==> config.mk <==
export PLATFORM = asap7
export DESIGN_NAME = aes_key_schedule
export DESIGN_NICKNAME = d
export VERILOG_FILES = /design/src/rtl/aes_key_schedule.sv
export SDC_FILE = /design/constraint.sdc
export NUM_CORES = 2
export LEC_CHECK = 0
export BUFFER_PORTS_ARGS = -buffer_cell BUFx3_ASAP7_75t_R
export CAP_MARGIN = 30
export CORE_ASPECT_RATIO = 1.2
export CORE_MARGIN = 2.5
export CORE_UTILIZATION = 45
export CORNER = WC
export CTS_CLUSTER_DIAMETER = 20
export DETAILED_ROUTE_END_ITERATION = 6
export HOLD_SLACK_MARGIN = 12.0
export PLACE_DENSITY = 0.61
export SYNTH_ARGS = -nofsm -noshare
export SYNTH_HDL_FRONTEND = slang
export SYNTH_SLANG_ARGS = --single-unit
==> constraint.sdc <==
# times in ps, capacitances in fF
create_clock -name clk -period 940 [get_ports clk]
set_clock_uncertainty 15 [all_clocks]
set_input_delay 47 -clock clk [delete_from_list [all_inputs] [get_ports clk]]
set_output_delay 47 -clock clk [all_outputs]
set_load 2 [all_outputs]
==> src/rtl/aes_key_schedule.sv <==
// AES-128 key schedule: expands a cipher key into 11 round keys streamed over a valid/ready port,
// keeps the full schedule so it can be re-streamed on request without re-expansion.
module aes_key_schedule #(
  parameter int unsigned NR = 10
) (
  input  logic         clk,
  input  logic         rst,
  input  logic         key_valid,
  output logic         key_ready,
  input  logic [127:0] key_in,
  input  logic         replay_valid,
  output logic         replay_ready,
  output logic         rk_valid,
  input  logic         rk_ready,
  output logic [127:0] rk_data,
  output logic [3:0]   rk_idx,
  output logic         rk_last,
  output logic         keys_stored
);

  if (NR != 10) begin : g_nr_check
    $fatal(1, "aes_key_schedule: only NR=10 (AES-128) is supported");
  end

  localparam int unsigned NumKeys = NR + 1;
  localparam logic [3:0]  LastIdx = 4'(NR);

  // FIPS-197 S-box, entry 0 in the MSBs.
  localparam logic [2047:0] SboxTable = {
    128'h637c777bf26b6fc53001672bfed7ab76, 128'hca82c97dfa5947f0add4a2af9ca472c0,
    128'hb7fd9326363ff7cc34a5e5f171d83115, 128'h04c723c31896059a071280e2eb27b275,
    128'h09832c1a1b6e5aa0523bd6b329e32f84, 128'h53d100ed20fcb15b6acbbe394a4c58cf,
    128'hd0efaafb434d338545f9027f503c9fa8, 128'h51a3408f929d38f5bcb6da2110fff3d2,
    128'hcd0c13ec5f974417c4a77e3d645d1973, 128'h60814fdc222a908846eeb814de5e0bdb,
    128'he0323a0a4906245cc2d3ac629195e479, 128'he7c8376d8dd54ea96c56f4ea657aae08,
    128'hba78252e1ca6b4c6e8dd741f4bbd8b8a, 128'h703eb5664803f60e613557b986c11d9e,
    128'he1f8981169d98e949b1e87e9ce5528df, 128'h8ca1890dbfe6426841992d0fb054bb16
  };

  typedef enum logic [1:0] {StIdle, StExpand, StStored, StReplay} state_e;

  state_e        state_q, state_d;
  logic [127:0]  rk_q, rk_d;
  logic [3:0]    idx_q, idx_d;
  logic          store_we;
  logic [127:0]  store_q [NumKeys];
  logic          key_hs, replay_hs, rk_hs, at_last;

  function automatic logic [7:0] sbox(input logic [7:0] a);
    return SboxTable[{~a, 3'b000} +: 8];
  endfunction

  function automatic logic [7:0] rcon(input logic [3:0] r);
    case (r)
      4'd1:    return 8'h01;
      4'd2:    return 8'h02;
      4'd3:    return 8'h04;
      4'd4:    return 8'h08;
      4'd5:    return 8'h10;
      4'd6:    return 8'h20;
      4'd7:    return 8'h40;
      4'd8:    return 8'h80;
      4'd9:    return 8'h1b;
      4'd10:   return 8'h36;
      default: return 8'h00;
    endcase
  endfunction

  function automatic logic [127:0] next_key(input logic [127:0] k, input logic [7:0] rc);
    logic [31:0] w3, t, n0, n1, n2, n3;
    w3 = k[31:0];
    t  = {sbox(w3[23:16]), sbox(w3[15:8]), sbox(w3[7:0]), sbox(w3[31:24])} ^ {rc, 24'h0};
    n0 = k[127:96] ^ t;
    n1 = k[95:64] ^ n0;
    n2 = k[63:32] ^ n1;
    n3 = w3 ^ n2;
    return {n0, n1, n2, n3};
  endfunction

  always_ff @(posedge clk) begin
    if (!rst) begin
      state_q <= StIdle;
      rk_q    <= '0;
      idx_q   <= '0;
    end else begin
      state_q <= state_d;
      rk_q    <= rk_d;
      idx_q   <= idx_d;
    end
  end

  // Storage is not reset; leaving STORED/REPLAY is what invalidates it.
  always_ff @(posedge clk) begin
    if (store_we) store_q[idx_q] <= rk_q;
  end

  assign key_hs    = key_valid && key_ready;
  assign replay_hs = replay_valid && replay_ready;
  assign rk_hs     = rk_valid && rk_ready;
  assign at_last   = (idx_q == LastIdx);

  always_comb begin
    state_d  = state_q;
    rk_d     = rk_q;
    idx_d    = idx_q;
    store_we = 1'b0;
    unique case (state_q)
      StIdle: begin
        if (key_hs) begin
          state_d = StExpand;
          rk_d    = key_in;
          idx_d   = '0;
        end
      end
      StExpand: begin
        if (rk_hs) begin
          store_we = 1'b1;
          if (at_last) begin
            state_d = StStored;
          end else begin
            rk_d  = next_key(rk_q, rcon(idx_q + 4'd1));
            idx_d = idx_q + 4'd1;
          end
        end
      end
      StStored: begin
        if (key_hs) begin
          state_d = StExpand;
          rk_d    = key_in;
          idx_d   = '0;
        end else if (replay_hs) begin
          state_d = StReplay;
          idx_d   = '0;
        end
      end
      StReplay: begin
        if (rk_hs) begin
          if (at_last) state_d = StStored;
          else         idx_d   = idx_q + 4'd1;
        end
      end
      default: state_d = StIdle;
    endcase
  end

  always_comb begin
    key_ready    = 1'b0;
    replay_ready = 1'b0;
    rk_valid     = 1'b0;
    rk_data      = '0;
    keys_stored  = 1'b0;
    unique case (state_q)
      StIdle: key_ready = 1'b1;
      StExpand: begin
        rk_valid = 1'b1;
        rk_data  = rk_q;
      end
      StStored: begin
        key_ready    = 1'b1;
        // A coincident key wins, so the replay must not see a handshake.
        replay_ready = !key_valid;
        keys_stored  = 1'b1;
      end
      StReplay: begin
        rk_valid    = 1'b1;
        rk_data     = store_q[idx_q];
        keys_stored = 1'b1;
      end
      default: ;
    endcase
    rk_idx  = idx_q;
    rk_last = rk_valid && at_last;
  end

endmodule

==> metrics.md <==
| Metric | Value |
|---|---|
| Drt initial violations | 2827 |
| Starting Density | 45.3% |
| Longest Clk Path Bufs | 3 |
| Most frequent cells in the layout | DFFHQNx1 (1514), OA21x2 (1486), NAND2x1 (1348), AO21x1 (1097), AND2x2 (732) |
| Pre-CTS WS | 128 ps |
| H-tree levels | 3 |
| Setup TNS | 0 ps |
| Max FO, Critical Path | 57 |
| Pwr dens | 3560 mW/mm^2 |
| Final slew viol count | 0 |
| DRT Wirelength | 45300 um |
| Seq/Total Area, Yosys | 33.4% |
| Final Hold Fails | 0 |
| Worst setup endpoint | rk_data[79] |
| Startpoint types | flop |
| Critical path class | flop to primary output |
| Yosys warning total | 1 |
| Reg2Reg Depth | 13 |
| CP max stage cell | DFFHQNx3 |
| Nets | 11200 |
| Setup WS post-layout | 30.2 ps |
| First-pass GRT wire length | 62700 um |
| Root buffer cell | BUFx16f |
| Seq cells post-synth | 1546 |
| Antenna Nets Post-Route | 0 |
| Syn Nets | 11300 |
| Clk sinks | 1546 |
| Area Overhead vs Synth | 4.90% |
| Crit end category | primary output |
| Post-synth ARST share | 0% |
| Worst EP required | 878 ps |
| Worst Max-Slew Pin Slew | 316 ps |
| Layout cell share with drive strength beyond 1 | 42.0% |
| Via count | 110000 |
| Syn_area_per_cell | 0.121 um^2 |
| DRT Pass-1 Iters | 7 |
| Worst hold path class | input pin to flop |
| P_leak | 19800 nW |
| Clk Latency, worst-skew pair | 155 ps |
| Core Box Area | 0.00298 mm^2 |
| Routed length per instance | 3.88 um |
| Fin crit period | 910 ps |
| Routability cong. | 0.671 |
| MaxCap Viol Count | 0 |
| Chip width | 55.0 um |
| Cells after DPL | 11100 |
| RR Endpoint | rk_q[14]$_SDFFE_PN0P_ |
| RSZ-0062 raised after global routing | false |
| Largest net degree at the start of global routing | 85 |
| Critical path data arrival time | 848 ps |
| CTS tree | done |
| Tcrit/Tclk final | 96.8% |
| GRT Total Usage | 14.4% |
| Synth Instances | 11200 |
| FF-to-FF Start | rk_q[3]$_SDFFE_PN0P_ |
| Post-synth cell types | 50 |
| Die Y | 65.0 um |
| Cts bufs inserted | 89 |
| Cell Chain, Critical Path | BUFx6f -> BUFx5 -> NAND2x1 -> OA211x2 -> INVx1 -> OA211x2 -> AO21x1 -> AO21x1 -> OAI22x1 -> BUFx3 |
| Final setup violation count | 0 |
| Ant. Diodes | 0 |
| Total grt overflow | 0 |
| Site row count | 221 |
| Power, Total | 5.04 mW |
| Io pins | 270 |
| Critical path's largest stage delay | 169 ps |
| Hpwl dp | 30200 um |
| Residual DRC | 0 |
| Most common cell after layout, fill and taps aside | DFFHQNx1 |
| I/O Buffers | 269 |
| Reg-to-reg slack, setup | 52 ps |
| Via/cell ratio | 9.44 |
| Cell Area, Synth | 0.00135 mm^2 |
| DIE AREA | 0.00357 mm^2 |
| Max_slew headroom | 1.20% |
| Synth Flop Type | DFFHQNx1 |
| Clock transition at path regs | 22 ps |
| Vias in the first global route | 92000 |
| Max Freq | 1.10 GHz |
| CTS resizes | 0 |
| Status | completed |
| Worst vdd ir | 2.16 mV |
| Non-Filler Instances | 11700 |
-- sequential cells by signal, indices dropped and copies added, names as in the netlist, named ones only --
register,flops
rk_idx,4
rk_q,128
state_q,2
store_q,1408
-- Yosys cell counts (4+ instances only) --
master / n / area share (%)
DFFHQNx1: 1546 / 33
OA21x2: 1486 / 11
NAND2x1: 1348 / 8.7
BUFx2: 1200 / 6.5
AO21x1: 1097 / 7.1
AND2x2: 732 / 4.7
OA211x2: 727 / 6.3
INVx1: 700 / 2.3
AOI21x1: 372 / 3.2
AND3x1: 328 / 2.1
OR3x1: 283 / 1.8
OR2x2: 226 / 1.5
NOR2x1: 137 / 0.89
AO32x1: 128 / 1.1
OAI22x1: 120 / 1.3
AO221x1: 115 / 1.2
XNOR2x2: 74 / 0.88
OAI21x1: 73 / 0.63
OR4x1: 54 / 0.41
AND4x1: 45 / 0.34
BUFx3: 40 / 0.26
XOR2x2: 34 / 0.40
AO22x1: 33 / 0.32
AOI211x1: 28 / 0.36
AOI221x1: 23 / 0.35
AO31x2: 21 / 0.36
XNOR2x1: 19 / 0.25
OA31x2: 18 / 0.29
NOR3x1: 17 / 0.20
AOI22x1: 16 / 0.17
OR5x1: 16 / 0.14
BUFx6f: 14 / 0.15
AO222x2: 13 / 0.17
OA222x2: 9 / 0.12
BUFx4f: 8 / 0.069
INVx2: 8 / 0.035
MAJx2: 8 / 0.078
OA22x2: 8 / 0.086
AND5x1: 7 / 0.061
OA33x2: 6 / 0.065
AO33x2: 5 / 0.054
AO211x2: 4 / 0.069
-- routing by layer --
layer	routed length [um]	GRT usage (%)	share of wire, %
M2	14800	31.6	33
M5	1570	3.04	3.5
M3	21200	28.7	47
M6	50	0.0461	0.11
M4	7580	6.70	17
M7	15	0.0428	0.033
-- per-stage QoR --
stage / area [um^2] / util [%] / hold WS [ps]
finish: 1420 / 47.5 / 31.3
global route: 1420 / 47.5 / 21.6
CTS: 1420 / 47.5 / 12.0
detailed placement: 1330 / 44.8 / 62.1
global placement: 1330 / 44.8 / 61.2
floorplan: 1350 / - / 53.7
-- final cells by class --
type	instances	area (um^2)
Multi-Input combinational cell	7641	772
Fill cell	14800	1560
Timing Repair Buffer	1056	89.8
Inverter	711	31.9
Clock buffer	141	48.3
Clock inverter	21	5.21
Tap cell	553	16.1
Sequential cell	1546	452
-- kinds of logic after synthesis --
| logic type | share of synthesized area [%] |
|---|---|
| fa+ha+maj | 0.0778 |
| xor+xnor | 1.53 |
| buf+inv | 9.34 |
| compound gates | 34.6 |
| simple gates | 21.1 |
| flops | 33.4 |
-- report_power, final --
part | switching [mW] | internal (mW)
clock | 0.590 | 0.916
sequential | 0.106 | 1.76
combinational | 0.841 | 0.811
total | 1.54 | 3.48
-- critical path: cells and delay by family (launching register included) --
family | cells | cell delay, ps
buffers and inverters | 4 | 240
AOI/OAI and AO/OA | 5 | 193
DFF | 1 | 169
and+or+nand+nor | 1 | 32
-- repair_timing --
action / 4_1_cts / 5_1_grt
hold endpoints to repair: 138 / 0
hold buffers: 381 / 0
endpoints found under the setup margin: 0 / 0
setup buffers: 0 / 0
-- worst min path at each step --
stage | start | to | slack (ps) | cells past startpoint
after detailed placement | store_q[10][82]$_DFFE_PP_ | store_q[10][82]$_DFFE_PP_ | 62 | 1
after global placement | store_q[0][73]$_DFFE_PP_ | store_q[0][73]$_DFFE_PP_ | 61 | 1
after floorplan | key_in[14] | rk_q[14]$_SDFFE_PN0P_ | 54 | 2
final | key_in[41] | rk_q[41]$_SDFFE_PN0P_ | 31 | 5
after CTS | key_in[41] | rk_q[41]$_SDFFE_PN0P_ | 12 | 5
after global routing | key_in[116] | rk_q[116]$_SDFFE_PN0P_ | 22 | 5
Power figures use the tool's default switching activity.
